### config.mk
export PLATFORM = asap7
export DESIGN_NAME = exhaustive_vector_sequencer
export DESIGN_NICKNAME = d
export VERILOG_FILES = /design/src/rtl/exhaustive_vector_sequencer.sv
export SDC_FILE = /design/constraint.sdc
export NUM_CORES = 1
export LEC_CHECK = 0
export BUFFER_PORTS_ARGS = -buffer_cell BUFx2_ASAP7_75t_R
export CORE_UTILIZATION = 31
export CORNER = TC
export CTS_BUF_LIST = BUFx4_ASAP7_75t_R BUFx8_ASAP7_75t_R
export DETAILED_ROUTE_END_ITERATION = 8
export HOLD_SLACK_MARGIN = 2.0
export PLACE_DENSITY = 0.47
export SLEW_MARGIN = 20
export SYNTH_ARGS = -nofsm -noshare
export SYNTH_HDL_FRONTEND = slang
export SYNTH_SLANG_ARGS = --single-unit
### constraint.sdc
# times in ps, capacitances in fF
create_clock -name clk -period 585 [get_ports clk]
set_input_delay 117 -clock clk [delete_from_list [all_inputs] [get_ports clk]]
set_output_delay 117 -clock clk [all_outputs]
set_load 0.5 [all_outputs]
### src/rtl/exhaustive_vector_sequencer.sv
// Sweeps all 16 input vectors onto a 4-input block, samples its f/f2 responses
// at the end of each hold and scores them against expected truth tables.
module exhaustive_vector_sequencer #(
  parameter int unsigned HOLD_CYCLES = 20,
  parameter logic [15:0] EXP_F       = 16'h0000,
  parameter logic [15:0] EXP_F2      = 16'h0000
) (
  input  logic       clk,
  input  logic       rst,
  input  logic       start,
  output logic       a,
  output logic       b,
  output logic       c,
  output logic       d,
  input  logic       f,
  input  logic       f2,
  output logic       busy,
  output logic       done,
  output logic [4:0] err_count,
  output logic [3:0] first_err_idx,
  output logic       first_err_valid,
  output logic       pass
);

  localparam logic [7:0] HOLD_LAST = 8'(HOLD_CYCLES - 1);

  typedef enum logic [1:0] {
    S_IDLE,
    S_DRIVE,
    S_DONE
  } state_t;

  state_t      r_state, w_state_nxt;
  logic [3:0]  r_vec, w_vec_nxt;
  logic [7:0]  r_hold, w_hold_nxt;
  logic [4:0]  r_err, w_err_nxt;
  logic [3:0]  r_fidx, w_fidx_nxt;
  logic        r_fval, w_fval_nxt;
  logic        r_busy, r_done, r_pass;
  logic        w_busy_nxt, w_done_nxt, w_pass_nxt;
  logic        w_sample, w_mis;

  assign w_sample = (r_hold == HOLD_LAST);
  assign w_mis    = (f != EXP_F[r_vec]) | (f2 != EXP_F2[r_vec]);

  always_comb begin
    w_state_nxt = r_state;
    w_vec_nxt   = r_vec;
    w_hold_nxt  = r_hold;
    w_err_nxt   = r_err;
    w_fidx_nxt  = r_fidx;
    w_fval_nxt  = r_fval;
    unique case (r_state)
      S_IDLE, S_DONE: begin
        if (start) begin
          w_state_nxt = S_DRIVE;
          w_vec_nxt   = '0;
          w_hold_nxt  = '0;
          w_err_nxt   = '0;
          w_fidx_nxt  = '0;
          w_fval_nxt  = 1'b0;
        end
      end
      S_DRIVE: begin
        w_hold_nxt = r_hold + 8'd1;
        if (w_sample) begin
          if (w_mis) begin
            w_err_nxt = r_err + 5'd1;
            if (!r_fval) begin
              w_fidx_nxt = r_vec;
              w_fval_nxt = 1'b1;
            end
          end
          w_hold_nxt = '0;
          if (r_vec == 4'd15) begin
            w_state_nxt = S_DONE;
            w_vec_nxt   = '0;
          end else begin
            w_vec_nxt = r_vec + 4'd1;
          end
        end
      end
      default: w_state_nxt = S_IDLE;
    endcase
    // Status flags are registered from the next state so every output is a flop.
    w_busy_nxt = (w_state_nxt == S_DRIVE);
    w_done_nxt = (w_state_nxt == S_DONE);
    w_pass_nxt = w_done_nxt && (w_err_nxt == 5'd0);
  end

  always_ff @(posedge clk) begin
    if (rst) begin
      r_state <= S_IDLE;
      r_vec   <= '0;
      r_hold  <= '0;
      r_err   <= '0;
      r_fidx  <= '0;
      r_fval  <= 1'b0;
      r_busy  <= 1'b0;
      r_done  <= 1'b0;
      r_pass  <= 1'b0;
    end else begin
      r_state <= w_state_nxt;
      r_vec   <= w_vec_nxt;
      r_hold  <= w_hold_nxt;
      r_err   <= w_err_nxt;
      r_fidx  <= w_fidx_nxt;
      r_fval  <= w_fval_nxt;
      r_busy  <= w_busy_nxt;
      r_done  <= w_done_nxt;
      r_pass  <= w_pass_nxt;
    end
  end

  // r_vec is forced to 0 outside DRIVE, so it drives a..d directly.
  assign {a, b, c, d}     = r_vec;
  assign busy             = r_busy;
  assign done             = r_done;
  assign err_count        = r_err;
  assign first_err_idx    = r_fidx;
  assign first_err_valid  = r_fval;
  assign pass             = r_pass;

endmodule

# After elaboration in Yosys (flattened, before gate mapping)
# Memory sizes are Yosys's and may differ from the RTL's. A register that Yosys moved wholly into a read port is not among the register bits.
# Index checks and enable logic that the tools add are counted.
# classes
magnitude_cmp	1
eq_ne	12
n_addsub	3
reduce_logical	9
bitwise_logic	1
muxes	26
# op_table
operator	count
two-way mux 4 bit	8
two-way mux 8 bit	2
one-hot mux 4 bit (2 select lines)	2
one-hot mux 8 bit (2 select lines)	1
two-way mux 5 bit	3
one-hot mux 5 bit (2 select lines)	1
adder 8 x 1 -> 8 bit (second input constant)	1
== test 8 x 5 -> 1 bit (second input constant)	1
inequality test 2 bit (second input constant)	4
two-way mux 2 bit	3
adder 5 x 1 -> 5 bit (second input constant)	1
zero test 5 bit	1
< comparator 4 x 5 -> 1 bit (second input constant)	1
AND reduction 5 bit	1
adder 4 x 1 -> 4 bit (second input constant)	1
== test 2 x 1 -> 1 bit (second input constant)	2
== test 2 bit (second input constant)	2
== test 4 bit (second input constant)	1
two-way mux 1 bit	4
one-hot mux 2 bit (2 select lines)	1
AND reduction 4 bit	1
AND reduction 3 bit	1
zero test 2 bit	1
inequality test 1 bit	2
other kinds (6)	6
# totals
n_memories	1
elab_cells	62
rom_bits	16
input_bits	5
reg_bits	27
# memory_table
memory	depth	word_bits	rd	rd_clocked_by_memory_dff	write_ports	line_no	text
(name not given)	16	1	1	1	0	44	assign w_mis = (f != EXP_F[r_vec]) | (f2 != EXP_F2[r_vec]);

# Logic depth before layout (Yosys ltp)
# Gate-level depths: netlist of the first run.
# logic_depth
depth_word	9
depth_mapped	6
mapped_depth_nobuf	5

# Worst setup path before layout of the first run
# No wires, ideal clock.
# synth_path
path_type	in2reg
start	input port f
end	register r_pass, in the netlist pass
required_ps	563.6
slack_ps	286.2
cell_stages	6
setup_ps	21.4
arrival_time_ps	277.4
n_path_buf	1
cell_sequence	NOR2x1 -> OR3x1 -> OR5x1 -> BUFx6f -> OR3x1 -> AOI221x1
# synth_between
elab_chain_cells	7
# synth_rtl
element	line_no	text
start, declared	15	input logic f,
inequality test 1 bit	44	
OR 1 bit	44	
two-way mux 5 bit	67	if (w_mis) begin
two-way mux 5 bit	66	if (w_sample) begin
one-hot mux 5 bit (2 select lines)	53	unique case (r_state)
zero test 5 bit	88	w_pass_nxt = w_done_nxt && (w_err_nxt == 5'd0);
logical AND 1 bit	88	
end signal, assigned	111	r_pass <= w_pass_nxt;
end, declared	39	logic r_busy, r_done, r_pass;
# Every way passes these cells.
# A chain may end at the register's enable or synchronous reset.

# Worst setup path after layout of the first run
# layout_path
start	register r_busy, in the netlist busy
end	output port busy
# layout_lines
element	line_no	text
start, declared	39	
start signal, assigned	109	r_busy <= w_busy_nxt;
end, declared	17	output logic busy,
# No word-level cell between the ends.

==> impl_table.tex, run 1 <==
\begin{tabular}{lr}
\hline
Metric & Value \\
\hline
\multicolumn{2}{l}{\textbf{Final layout}} \\
\quad Final design utilization & 36.66\% \\
\quad Fraction of layout cells with a size suffix above 1 & 29.35\% \\
\quad Antenna Cells & 0 \\
\quad \# fillers & roughly 330 \\
\quad Synth-to-Final Area Change & 13.87\% \\
\quad Number of nets in the layout & 190 \\
\multicolumn{2}{l}{\textbf{Power}} \\
\quad Internal power consumption & 66.60 uW \\
\quad Power density of the placed cells & roughly 3900 mW/mm\^{}2 \\
\quad Combinational share of power & approximately a tenth \\
\quad Proportion of total power due to net switching & 25.12\% \\
\quad Largest vdd supply drop & 0.9523 mV \\
\quad Power, Total & 88.96 uW \\
\quad Clock share of power & 31.6\% \\
\quad Net switching component of the power & 22.34 uW \\
\quad Leakage power & $\sim$0.021 uW \\
\quad Sequential share of power & 58.2\% \\
\multicolumn{2}{l}{\textbf{Global routing}} \\
\quad First-pass GRT wire length & 651 um \\
\quad Largest net degree at the start of global routing & 18 \\
\quad All-layer global routing usage & approximately 5\% \\
\quad Global route overflow & 0 \\
\quad Number of global-route vias before repair & $\sim$1400 \\
\multicolumn{2}{l}{\textbf{Synthesis}} \\
\quad Post-Syn Area & 20.28 um\^{}2 \\
\quad Post-synthesis sequential element count & 25 \\
\quad Yosys warnings & 1 \\
\quad Area fraction of the dominant cell type after synthesis & 35.95\% \\
\quad Cell types occupying the most area after synthesis & DFFHQNx1\_ASAP7\_75t\_R (36\%), NOR2x1\_ASAP7\_75t\_R (7.3\%), INVx1\_ASAP7\_75t\_R (5.4\%), OR3x1\_ASAP7\_75t\_R (4.3\%), AO21x1\_ASAP7\_75t\_R (3.9\%) \\
\quad Number of standard cells after synthesis & 168 \\
\quad Most area-hungry cell type in the Yosys netlist & DFFHQNx1\_ASAP7\_75t\_R \\
\quad Synthesized netlist net count & 173 \\
\quad Count of distinct cell types in the synthesized netlist & 31 \\
\quad Sequential element share of the synthesized area & 35.95\% \\
\quad Post-synthesis area per instance & 0.1207 um\^{}2 \\
\multicolumn{2}{l}{\textbf{Placed design}} \\
\quad Post-placement setup slack & between 200 and 300 ps \\
\quad Detailed placement HPWL & 298.2 um \\
\quad Placer's final routability congestion estimate & between 0.5 and 0.6 \\
\quad Port Buffer Count & 21 \\
\multicolumn{2}{l}{\textbf{Clocking}} \\
\quad Cts bufs inserted & 3 \\
\quad Clock Sink Count & 25 \\
\quad Cell at the root of the clock tree & BUFx4\_ASAP7\_75t\_R \\
\quad CTS hold repair buffers & 0 \\
\quad Number of H-tree levels & 1 \\
\quad Number of gates resized after cts & 0 \\
\quad Post-CTS setup buffer count & 0 \\
\quad TritonCTS clock tree & done \\
\quad Longest Clk Path Bufs & 2 \\
\quad Clock input transition at the sequential cells of the worst setup and hold paths & roughly 28 ps \\
\quad Insertion delay to the later sink of the worst-skew pair & 55 ps \\
\multicolumn{2}{l}{\textbf{Setup path}} \\
\quad Data arrival time of the critical path & 190 ps \\
\quad CP Class & register to output port \\
\quad Logic depth of the worst register-to-register path & 5 \\
\quad Element type at the critical path start & register \\
\quad Worst-path maximum fanout & 10 \\
\quad Worst EP required & 468 ps \\
\quad Critical Path End Type & output port \\
\multicolumn{2}{l}{\textbf{STA}} \\
\quad F\_max & 3262 MHz \\
\quad Number of setup violations in the final report & 0 \\
\quad Worst-Margin Slew & 91.99 ps \\
\quad Final worst clock skew & 3.528 ps \\
\quad Hold WS & 73.28 ps \\
\quad Minimum clock period after layout & 306.5 ps \\
\quad Ratio of final minimum period to clock period & 52.40\% \\
\quad Total Neg Setup Slack & 0 ps \\
\quad Final Max Tran Viols & 0 \\
\quad Final worst setup slack & about 280 ps \\
\quad RSZ-0062 raised after global routing & no \\
\quad Headroom to the max-slew limit & 71.25\% \\
\quad Final hold violation count & 0 \\
\multicolumn{2}{l}{\textbf{Route}} \\
\quad Detailed-routing iteration count for the pre-antenna-repair pass & 2 \\
\quad Final routed wirelength across all metal layers & about 400 um \\
\quad Mean number of vias per cell & 6.157 \\
\quad Routed wire per std cell & 1.640 um \\
\quad Detailed-route DRC error count & 0 \\
\quad 1st-iter DRT viols & 28 \\
\quad Detailed-route via count & 1490 \\
\quad Number of nets with antenna violations after detailed routing & 0 \\
\multicolumn{2}{l}{\textbf{Floorplanning}} \\
\quad Height of the die & 10.09 um \\
\quad Full die area & 101.8 um\^{}2 \\
\quad Standard cell core area & roughly 63 um\^{}2 \\
\quad Initial Utilization & 32.19\% \\
\quad Width of the chip & 10.09 um \\
\quad I/O pins & 22 \\
\quad Placement Rows & 29 \\
\multicolumn{2}{l}{\textbf{Worst hold path}} \\
\quad Tightest Hold Check Type & register to register \\
\quad Worst Hold Path Cells & 2 \\
\multicolumn{2}{l}{\textbf{Status}} \\
\quad Result of the run & complete, no violations \\
\multicolumn{2}{l}{\textbf{Run}} \\
\quad Max-cap violation count & 0 \\
\hline
\end{tabular}
## synthesized netlist by cell type
cell type / number
BUFx6f_ASAP7_75t_R: 2
INVx1_ASAP7_75t_R: 25
NOR2x1_ASAP7_75t_R: 17
OAI21x1_ASAP7_75t_R: 4
BUFx2_ASAP7_75t_R: 6
NAND3x1_ASAP7_75t_R: 1
AND4x1_ASAP7_75t_R: 2
OR2x2_ASAP7_75t_R: 2
OAI22x1_ASAP7_75t_R: 1
AOI21x1_ASAP7_75t_R: 5
AND5x1_ASAP7_75t_R: 4
AND4x2_ASAP7_75t_R: 2
OR5x1_ASAP7_75t_R: 1
OA21x2_ASAP7_75t_R: 7
AO221x1_ASAP7_75t_R: 1
XNOR2x2_ASAP7_75t_R: 1
OR4x2_ASAP7_75t_R: 2
OA211x2_ASAP7_75t_R: 6
AO21x1_ASAP7_75t_R: 9
AOI211x1_ASAP7_75t_R: 2
OR4x1_ASAP7_75t_R: 5
AND2x2_ASAP7_75t_R: 7
DFFHQNx1_ASAP7_75t_R: 25
AO32x1_ASAP7_75t_R: 2
AND2x4_ASAP7_75t_R: 1
OR3x1_ASAP7_75t_R: 10
AND3x1_ASAP7_75t_R: 7
BUFx3_ASAP7_75t_R: 1
NAND2x1_ASAP7_75t_R: 8
AOI221x1_ASAP7_75t_R: 1
INVx2_ASAP7_75t_R: 1
## logic make-up after synthesis
kind of cell / count (synthesis) / share of synthesized area [%]
compound gates: 38 / 21.35
flops: 25 / 35.95
buf+inv: 35 / 9.705
simple gates: 69 / 32.21
xor+xnor: 1 / 0.7908
## critical path, stage by stage (launching register included)
cell	delay, ps
DFFHQNx1_ASAP7_75t_R	76
INVx2_ASAP7_75t_R	33
BUFx2_ASAP7_75t_R	26
## worst paths after layout
path | endpoint | from | slack, ps
worst min register to register | first_err_idx[2]$_SDFFE_PP0P_ | first_err_idx[2]$_SDFFE_PP0P_ | 73
worst max-delay path | busy | busy$_SDFF_PP0_ | 278
worst max register to register | pass$_SDFF_PP0_ | busy$_SDFF_PP0_ | 290
worst min-delay path | first_err_idx[2]$_SDFFE_PP0P_ | first_err_idx[2]$_SDFFE_PP0P_ | 73
## cell usage in the layout, fill, tap and decap left out, drive strengths merged, types with 7 or more instances in the layout
cell	synthesis	routed
INV	26	26
OR4	7	7
AO21	9	9
NAND2	8	8
OR3	10	10
OA21	7	7
AND3	7	7
DFFHQN	25	25
NOR2	17	17
BUF	9	25
AND2	8	8
## power by group through the flow
stage / Combinational, uW / Sequential [uW] / Clock (uW)
6_report: 9.02 / 51.8 / 28.1
5_1_grt: 9.50 / 51.9 / 29.8
4_1_cts: 9.10 / 51.8 / 28.6
3_5_place_dp: 9.08 / 54.0 / 0
3_3_place_gp: 9.14 / 54.0 / 0
2_1_floorplan: 7.61 / 53.9 / 0
## routing by layer
metal  routed length [um]  vias to the layer above  track usage [%]
M1                      -                      610                -
M3                    186                       56            9.631
M6                      0                        0                0
M4                     17                       16            1.135
M2                    178                      808            11.71
M7                      0                        -                0
M5                     14                        0            1.648
## registers in the layout, summed over array words and instances, names as in the netlist
name / flops
r_hold: 8
done: 1
r_vec: 4
first_err_valid: 1
busy: 1
first_err_idx: 4
err_count: 5
pass: 1
## area by class of cell
type / instances / area (um^2) / share of cell area [%]
inverters: 26 / 1.152 / 4.987
clock buffers: 4 / 0.4082 / 1.768
repair buffers: 21 / 1.531 / 6.629
well taps: 58 / 1.691 / 7.323
multi-input cells: 108 / 11.02 / 47.73
flip-flops and latches: 25 / 7.290 / 31.57
## stage by stage
stage,std cells,area [um^2]
after floorplan,168,20.28
after global placement,238,22.69
after detailed placement,238,22.69
after CTS,242,23.09
after global routing,242,23.09
final,242,23.09
(Power assumes the default switching activity.)
==> inputs of run 2 (changes only) <==
--- a/config.mk
+++ b/config.mk
@@ -11,7 +11,7 @@
 export CTS_BUF_LIST = BUFx4_ASAP7_75t_R BUFx8_ASAP7_75t_R
 export DETAILED_ROUTE_END_ITERATION = 8
 export HOLD_SLACK_MARGIN = 2.0
-export PLACE_DENSITY = 0.47
+export PLACE_DENSITY = 0.49
 export SLEW_MARGIN = 20
 export SYNTH_ARGS = -nofsm -noshare
 export SYNTH_HDL_FRONTEND = slang
==> constraint.sdc (replaced) <==
# times in ps, capacitances in fF
create_clock -name clk -period 250 [get_ports clk]
set_input_delay 50 -clock clk [delete_from_list [all_inputs] [get_ports clk]]
set_output_delay 50 -clock clk [all_outputs]
set_load 0.5 [all_outputs]
==> impl_table.tex, run 2 (synthesized netlist as in run 1, its figures left out) <==
\begin{tabular}{lr}
\hline
Metric & Value \\
\hline
\multicolumn{2}{l}{\textbf{Status}} \\
\quad Result of the run & finished with violations \\
\quad Violations in the final reports & setup timing \\
\multicolumn{2}{l}{\textbf{STA}} \\
\quad Number of setup violations in the final report & 2 (+2) \\
\quad Headroom to the max-slew limit & 77.69\% (+6.4 points) \\
\quad Worst-Margin Slew & 71.38 ps (-20.61 ps) \\
\quad Ratio of final minimum period to clock period & 100.8\% \\
\quad Final worst setup slack & -1.976 ps (-280.5 ps) \\
\quad Final hold violation count & 0 (unchanged) \\
\quad Final worst clock skew & 3.033 ps (-0.4953 ps) \\
\quad Final Max Tran Viols & 0 (unchanged) \\
\quad Hold WS & 24.28 ps (-49.00 ps) \\
\quad RSZ-0062 raised after global routing & yes \\
\quad F\_max & 3969 MHz \\
\quad Minimum clock period after layout & about 250 ps \\
\multicolumn{2}{l}{\textbf{Clocking}} \\
\quad Insertion delay to the later sink of the worst-skew pair & 54 ps (about the same) \\
\quad Cell at the root of the clock tree & BUFx4\_ASAP7\_75t\_R \\
\quad Number of H-tree levels & 1 (unchanged) \\
\quad Clock input transition at the sequential cells of the worst setup and hold paths & 27 ps (about the same) \\
\quad Clock Sink Count & 25 (unchanged) \\
\quad Longest Clk Path Bufs & 2 (unchanged) \\
\quad TritonCTS clock tree & done \\
\quad Cts bufs inserted & 3 (unchanged) \\
\multicolumn{2}{l}{\textbf{Route}} \\
\quad Detailed-route via count & 1589 (+6.6\%) \\
\quad M2 routed wirelength after detailed routing & 183 um (+2.8\%) \\
\quad Detailed-route DRC error count & 0 (unchanged) \\
\quad Routed M4 length & 27 um (+59\%) \\
\quad M3 WL post-DR & 192 um (+3.2\%) \\
\quad Detailed-routing iteration count for the pre-antenna-repair pass & 3 (+1) \\
\quad Mean number of vias per cell & 5.885 (-4.4\%) \\
\quad 1st-iter DRT viols & 31 (+11\%) \\
\quad Routed wire per std cell & 1.544 um (-5.9\%) \\
\quad Final routed wirelength across all metal layers & 417 um (+5.0\%) \\
\quad Number of nets with antenna violations after detailed routing & 0 (unchanged) \\
\multicolumn{2}{l}{\textbf{Setup path}} \\
\quad CP Class & register to register \\
\quad Worst EP required & 294 ps (-174 ps) \\
\quad Data arrival time of the critical path & 296 ps (+106 ps) \\
\quad Critical Path End Type & register \\
\quad Setup slack, reg-to-reg & -2 ps (-292 ps) \\
\quad Worst-path maximum fanout & 6 (-4) \\
\quad Element type at the critical path start & register \\
\multicolumn{2}{l}{\textbf{Final layout}} \\
\quad Number of nets in the layout & 218 (+15\%) \\
\quad Number of standard cells in the final layout excluding fillers & 270 (+12\%) \\
\quad Highest-count cells in the layout ignoring fill and taps & BUFx3\_ASAP7\_75t\_R (26), INVx1\_ASAP7\_75t\_R (25), DFFHQNx1\_ASAP7\_75t\_R (25) \\
\quad Final design utilization & 40.75\% (+4.1 points) \\
\quad Synth-to-Final Area Change & 26.60\% \\
\quad Most frequent standard cell in the layout excluding fill and tap cells & BUFx3\_ASAP7\_75t\_R \\
\quad Antenna Cells & 0 (unchanged) \\
\quad Fraction of layout cells with a size suffix above 1 & 39.15\% (+9.8 points) \\
\quad Flip-flop count of the largest register, all copies and words added & 8 (unchanged) \\
\quad Register ranked first by flip-flop count & r\_hold \\
\multicolumn{2}{l}{\textbf{Worst hold path}} \\
\quad Tightest Hold Check Type & primary input to register \\
\multicolumn{2}{l}{\textbf{Placed design}} \\
\quad Placer's final routability congestion estimate & 0.5139 (-0.52\%) \\
\quad Placed instance count & 264 (+11\%) \\
\quad Detailed placement HPWL & 327.8 um (+9.9\%) \\
\quad Port Buffer Count & 21 (unchanged) \\
\multicolumn{2}{l}{\textbf{Power}} \\
\quad Sequential share of power & 56.3\% (-1.9 points) \\
\quad Power density of the placed cells & 8300 mW/mm\^{}2 (+120\%) \\
\quad Proportion of total power due to net switching & 25.02\% (-0.094 points) \\
\quad Net switching component of the power & 53.32 uW (+140\%) \\
\quad Combinational share of power & 12.8\% (+2.7 points) \\
\quad Largest vdd supply drop & 1.995 mV (+110\%) \\
\quad Clock share of power & 30.8\% (-0.8 points) \\
\quad Internal power consumption & 159.8 uW (+140\%) \\
\quad Leakage power & 0.02622 uW (+27\%) \\
\multicolumn{2}{l}{\textbf{Global routing}} \\
\quad Largest net degree at the start of global routing & 14 (-4) \\
\quad Number of global-route vias before repair & 1573 (+10\%) \\
\quad All-layer global routing usage & 5.465\% (+0.51 points) \\
\quad First-pass GRT wire length & 714 um (+9.7\%) \\
\quad Global route overflow & 0 (unchanged) \\
\multicolumn{2}{l}{\textbf{Run}} \\
\quad Max-cap violation count & 0 (unchanged) \\
\multicolumn{2}{l}{\textbf{Floorplanning}} \\
\quad Placement Rows & 29 (unchanged) \\
\quad Height of the die & 10.09 um (unchanged) \\
\quad Initial Utilization & 32.19\% (unchanged) \\
\quad Standard cell core area & 63.00 um\^{}2 (unchanged) \\
\quad I/O pins & 22 (unchanged) \\
\quad Width of the chip & 10.09 um (unchanged) \\
\quad Full die area & 101.8 um\^{}2 (unchanged) \\
\hline
\end{tabular}
## run 2: changes by cell type in the layout (fill, tap and decap cells not counted), sizes merged
cell  previous run  this run
BUF             25        53
## run 2: path summary, 6_finish.rpt
| kind | start | to | depth (start not counted) |
|---|---|---|---|
| hold reg to reg | r_vec[3]$_SDFFE_PP0P_ | r_vec[3]$_SDFFE_PP0P_ | 1 |
| setup / recovery | r_hold[5]$_SDFFE_PP0P_ | err_count[1]$_SDFF_PP0_ | 6 |
| hold / removal | rst | r_hold[1]$_SDFFE_PP0P_ | 2 |
| setup reg to reg | r_hold[5]$_SDFFE_PP0P_ | err_count[1]$_SDFF_PP0_ | 6 |
## run 2: cell type report
type | count | area (um^2)
inverter | 26 | 1.152
tap | 58 | 1.691
multi-input combinational | 108 | 11.04
sequential | 25 | 7.290
fill | 323 | 37.32
clock buffer | 4 | 0.4082
timing repair buffer | 49 | 4.097
## run 2: repair_timing
item / in CTS / in global routing
setup buffers: 2 / 0
endpoints found under the setup margin: 10 / 7
pin swaps: 3 / 5
hold buffers: 0 / 0
resized for setup: 1 / 0
## run 2: worst max-delay path, stage by stage, from the launching register on
cell and delay [ps]:
DFFHQNx1_ASAP7_75t_R 59, AND4x2_ASAP7_75t_R 42, AND3x1_ASAP7_75t_R 27, AND4x2_ASAP7_75t_R 44, BUFx6f_ASAP7_75t_R 23, AND3x1_ASAP7_75t_R 24
OA21x2_ASAP7_75t_R 21
## run 2: power groups by stage
stage / Clock (uW) / Combinational, uW / Sequential, uW
finish: 65.7 / 27.4 / 120
detailed placement: 0 / 27.4 / 125
CTS: 66.8 / 27.5 / 120
global route: 71.6 / 28.7 / 120
global placement: 0 / 27.3 / 125
floorplan: 0 / 17.8 / 126
## run 2: per-layer routing
layer	track usage, %	share of wire (%)	vias up
M5	1.733	3.1	0
M6	0	0	0
M1	-	-	666
M2	12.34	44	841
M7	0	0	-
M4	1.663	6.5	14
M3	10.85	46	68
## run 2: stage by stage
step	setup TNS, ps	setup slack [ps]	total power (uW)	cell area, um^2
5_1_grt	-23.91	-8.060	220.3	25.68
3_5_place_dp	-58.02	-11.27	152.6	25.02
4_1_cts	-2.131	-1.259	214.4	25.68
6_report	-3.526	-1.976	213.1	25.68
3_3_place_gp	-34.09	-8.700	152.6	25.02
2_1_floorplan	-53.97	-11.54	143.9	20.28
==> inputs of run 3 (changes only) <==
--- a/config.mk
+++ b/config.mk
@@ -6,6 +6,7 @@
 export NUM_CORES = 1
 export LEC_CHECK = 0
 export BUFFER_PORTS_ARGS = -buffer_cell BUFx2_ASAP7_75t_R
+export CORE_ASPECT_RATIO = 0.9
 export CORE_UTILIZATION = 31
 export CORNER = TC
 export CTS_BUF_LIST = BUFx4_ASAP7_75t_R BUFx8_ASAP7_75t_R
==> impl_table.tex, run 3 (synthesized netlist as in run 1, its figures left out) <==
\begin{tabular}{lr}
\hline
Metric & Value \\
\hline
\multicolumn{2}{l}{\textbf{Status}} \\
\quad Result of the run & finished with violations \\
\quad Violations in the final reports & setup timing \\
\multicolumn{2}{l}{\textbf{Floorplanning}} \\
\quad I/O pins & 22 (unchanged) \\
\quad Standard cell core area & 64.09 um\^{}2 (+1.7\%) \\
\quad Initial Utilization & 31.64\% (-0.55 points) \\
\quad Height of the die & 9.673 um (-4.1\%) \\
\quad Full die area & 101.8 um\^{}2 (about the same) \\
\quad Width of the chip & 10.53 um (+4.3\%) \\
\quad Placement Rows & 28 (-3.4\%) \\
\multicolumn{2}{l}{\textbf{Clocking}} \\
\quad CTS hold repair buffers & 0 (unchanged) \\
\quad TritonCTS clock tree & done \\
\quad Clock input transition at the sequential cells of the worst setup and hold paths & 27 ps (about the same) \\
\quad Cts bufs inserted & 3 (unchanged) \\
\quad Insertion delay to the later sink of the worst-skew pair & 54 ps (about the same) \\
\quad Cell at the root of the clock tree & BUFx4\_ASAP7\_75t\_R \\
\quad Clock Sink Count & 25 (unchanged) \\
\quad Longest Clk Path Bufs & 2 (unchanged) \\
\quad Number of H-tree levels & 1 (unchanged) \\
\multicolumn{2}{l}{\textbf{STA}} \\
\quad Worst-Margin Slew & 78.13 ps (+6.752 ps) \\
\quad Final worst clock skew & 3.069 ps (+0.03657 ps) \\
\quad Ratio of final minimum period to clock period & 101.6\% (+0.81 points) \\
\quad Final hold violation count & 0 (unchanged) \\
\quad RSZ-0062 raised after global routing & yes \\
\quad Final Max Tran Viols & 0 (unchanged) \\
\quad Minimum clock period after layout & 254.0 ps (+2.034 ps) \\
\quad Number of setup violations in the final report & 4 (+2) \\
\quad Hold WS & 23.73 ps (-0.5455 ps) \\
\quad Final worst setup slack & -4.010 ps (-2.034 ps) \\
\quad F\_max & 3937 MHz (-0.80\%) \\
\quad Headroom to the max-slew limit & 75.58\% (-2.1 points) \\
\multicolumn{2}{l}{\textbf{Setup path}} \\
\quad Element type at the critical path start & register \\
\quad Worst EP required & 294 ps (about the same) \\
\quad Reg2Reg Launch Point & r\_hold[7]\$\_SDFFE\_PP0P\_ \\
\quad Critical Path End Type & register \\
\quad CP bufs+invs & 0 (-1) \\
\quad Cell type group with the largest total delay on the critical path & simple AND/OR/NAND/NOR gates \\
\quad Data arrival time of the critical path & 298 ps (+2 ps) \\
\quad Worst-path maximum fanout & 6 (unchanged) \\
\quad CP Class & register to register \\
\quad Critical path startpoint & r\_hold[7]\$\_SDFFE\_PP0P\_ \\
\quad Slowest stage delay, CP & 67 ps (+8 ps) \\
\quad CP cell instances & AND4x2, NAND3x1, OR5x1, OR3x1, AOI221x1 \\
\quad Slowest-stage cell, CP & OR5x1\_ASAP7\_75t\_R \\
\multicolumn{2}{l}{\textbf{Global routing}} \\
\quad Number of global-route vias before repair & 1518 (-3.5\%) \\
\quad First-pass GRT wire length & 677 um (-5.2\%) \\
\quad Global route overflow & 0 (unchanged) \\
\quad All-layer global routing usage & 5.269\% (-0.20 points) \\
\quad Largest net degree at the start of global routing & 14 (unchanged) \\
\multicolumn{2}{l}{\textbf{Final layout}} \\
\quad Flip-flop count of the largest register, all copies and words added & 8 (unchanged) \\
\quad Number of standard cells in the final layout excluding fillers & 267 (-1.1\%) \\
\quad Fraction of layout cells with a size suffix above 1 & 39.34\% (+0.19 points) \\
\quad Synth-to-Final Area Change & 26.45\% \\
\quad Final design utilization & 40.01\% (-0.74 points) \\
\quad Number of nets in the layout & 217 (-0.46\%) \\
\quad Register ranked first by flip-flop count & r\_hold \\
\quad \# fillers & 340 (+5.3\%) \\
\quad Highest-count cells in the layout ignoring fill and taps & INVx1\_ASAP7\_75t\_R (25), DFFHQNx1\_ASAP7\_75t\_R (25), BUFx3\_ASAP7\_75t\_R (24) \\
\quad Final Instance Area & 25.65 um\^{}2 (-0.11\%) \\
\quad Antenna Cells & 0 (unchanged) \\
\multicolumn{2}{l}{\textbf{Power}} \\
\quad Leakage power & 0.02631 uW (+0.32\%) \\
\quad Largest vdd supply drop & 2.227 mV (+12\%) \\
\quad Power density of the placed cells & 8277 mW/mm\^{}2 (-0.28\%) \\
\multicolumn{2}{l}{\textbf{Placed design}} \\
\quad Detailed placement HPWL & 329.9 um (+0.64\%) \\
\quad Cell area after placement & 25.02 um\^{}2 (unchanged) \\
\quad Post-placement setup slack & -11.24 ps (+0.03670 ps) \\
\quad Placer's final routability congestion estimate & 0.5236 (+1.9\%) \\
\quad Placed instance count & 262 (-0.76\%) \\
\quad Port Buffer Count & 21 (unchanged) \\
\multicolumn{2}{l}{\textbf{Route}} \\
\quad Final routed wirelength across all metal layers & 421 um (+0.96\%) \\
\quad Detailed-route via count & 1605 (+1.0\%) \\
\quad Routed wire per std cell & 1.577 um (+2.1\%) \\
\quad 1st-iter DRT viols & 15 (-52\%) \\
\quad Detailed-routing iteration count for the pre-antenna-repair pass & 2 (-1) \\
\quad Detailed-route DRC error count & 0 (unchanged) \\
\quad Number of nets with antenna violations after detailed routing & 0 (unchanged) \\
\quad Mean number of vias per cell & 6.011 (+2.1\%) \\
\multicolumn{2}{l}{\textbf{Worst hold path}} \\
\quad Tightest Hold Check Type & primary input to register \\
\quad Hold path startpoint & rst \\
\multicolumn{2}{l}{\textbf{Run}} \\
\quad Max-cap violation count & 0 (unchanged) \\
\hline
\end{tabular}
-- run 3: path summary, 6_finish.rpt --
| path | endpoint | slack (ps) | cells past startpoint |
|---|---|---|---|
| worst max register to register | pass$_SDFF_PP0_ | -4 | 5 |
| worst min register to register | first_err_idx[1]$_SDFFE_PP0P_ | 73 | 2 |
| worst max-delay path | pass$_SDFF_PP0_ | -4 | 5 |
| worst min-delay path | r_hold[1]$_SDFFE_PP0P_ | 24 | 2 |
-- run 3: repair_timing --
| action | CTS | global route |
|---|---|---|
| endpoints found under the setup margin | 8 | 8 |
| setup buffers | 1 | 0 |
| pin swaps | 7 | 3 |
| resized for setup | 1 | 3 |
-- run 3: routing by layer --
metal | track usage [%] | vias to the layer above | wire [um]
M7 | 0 | - | 0
M1 | - | 664 | -
M3 | 10.43 | 78 | 195
M6 | 0 | 0 | 0
M2 | 12.28 | 848 | 185
M5 | 1.516 | 0 | 13
M4 | 1.269 | 15 | 27
-- run 3: cell type report --
cell class	count	area [um^2]	share of cell area (%)
inverters	26	1.152	4.491
flip-flops and latches	25	7.290	28.43
repair buffers	48	4.068	15.86
multi-input cells	108	11.10	43.26
clock buffers	4	0.4082	1.592
well taps	56	1.633	6.367
-- run 3: worst register-to-register path, stage by stage, from the launching register on --
cell	delay, ps
DFFHQNx1_ASAP7_75t_R	61
AND4x2_ASAP7_75t_R	43
NAND3x1_ASAP7_75t_R	19
OR5x1_ASAP7_75t_R	68
OR3x1_ASAP7_75t_R	38
AOI221x1_ASAP7_75t_R	16
-- run 3: stage by stage --
| stage | total power, uW | TNS, ps |
|---|---|---|
| after floorplan | 143.9 | -53.97 |
| final | 212.3 | -12.30 |
| after global routing | 217.9 | -41.80 |
| after CTS | 213.3 | -6.340 |
| after detailed placement | 152.7 | -38.23 |
| after global placement | 152.6 | -23.05 |
-- run 3: power breakdown --
group	internal, uW	switching (uW)
combinational	11.8	15.8
sequential	119	0.959
clock	29.0	35.7
total	160	52.5
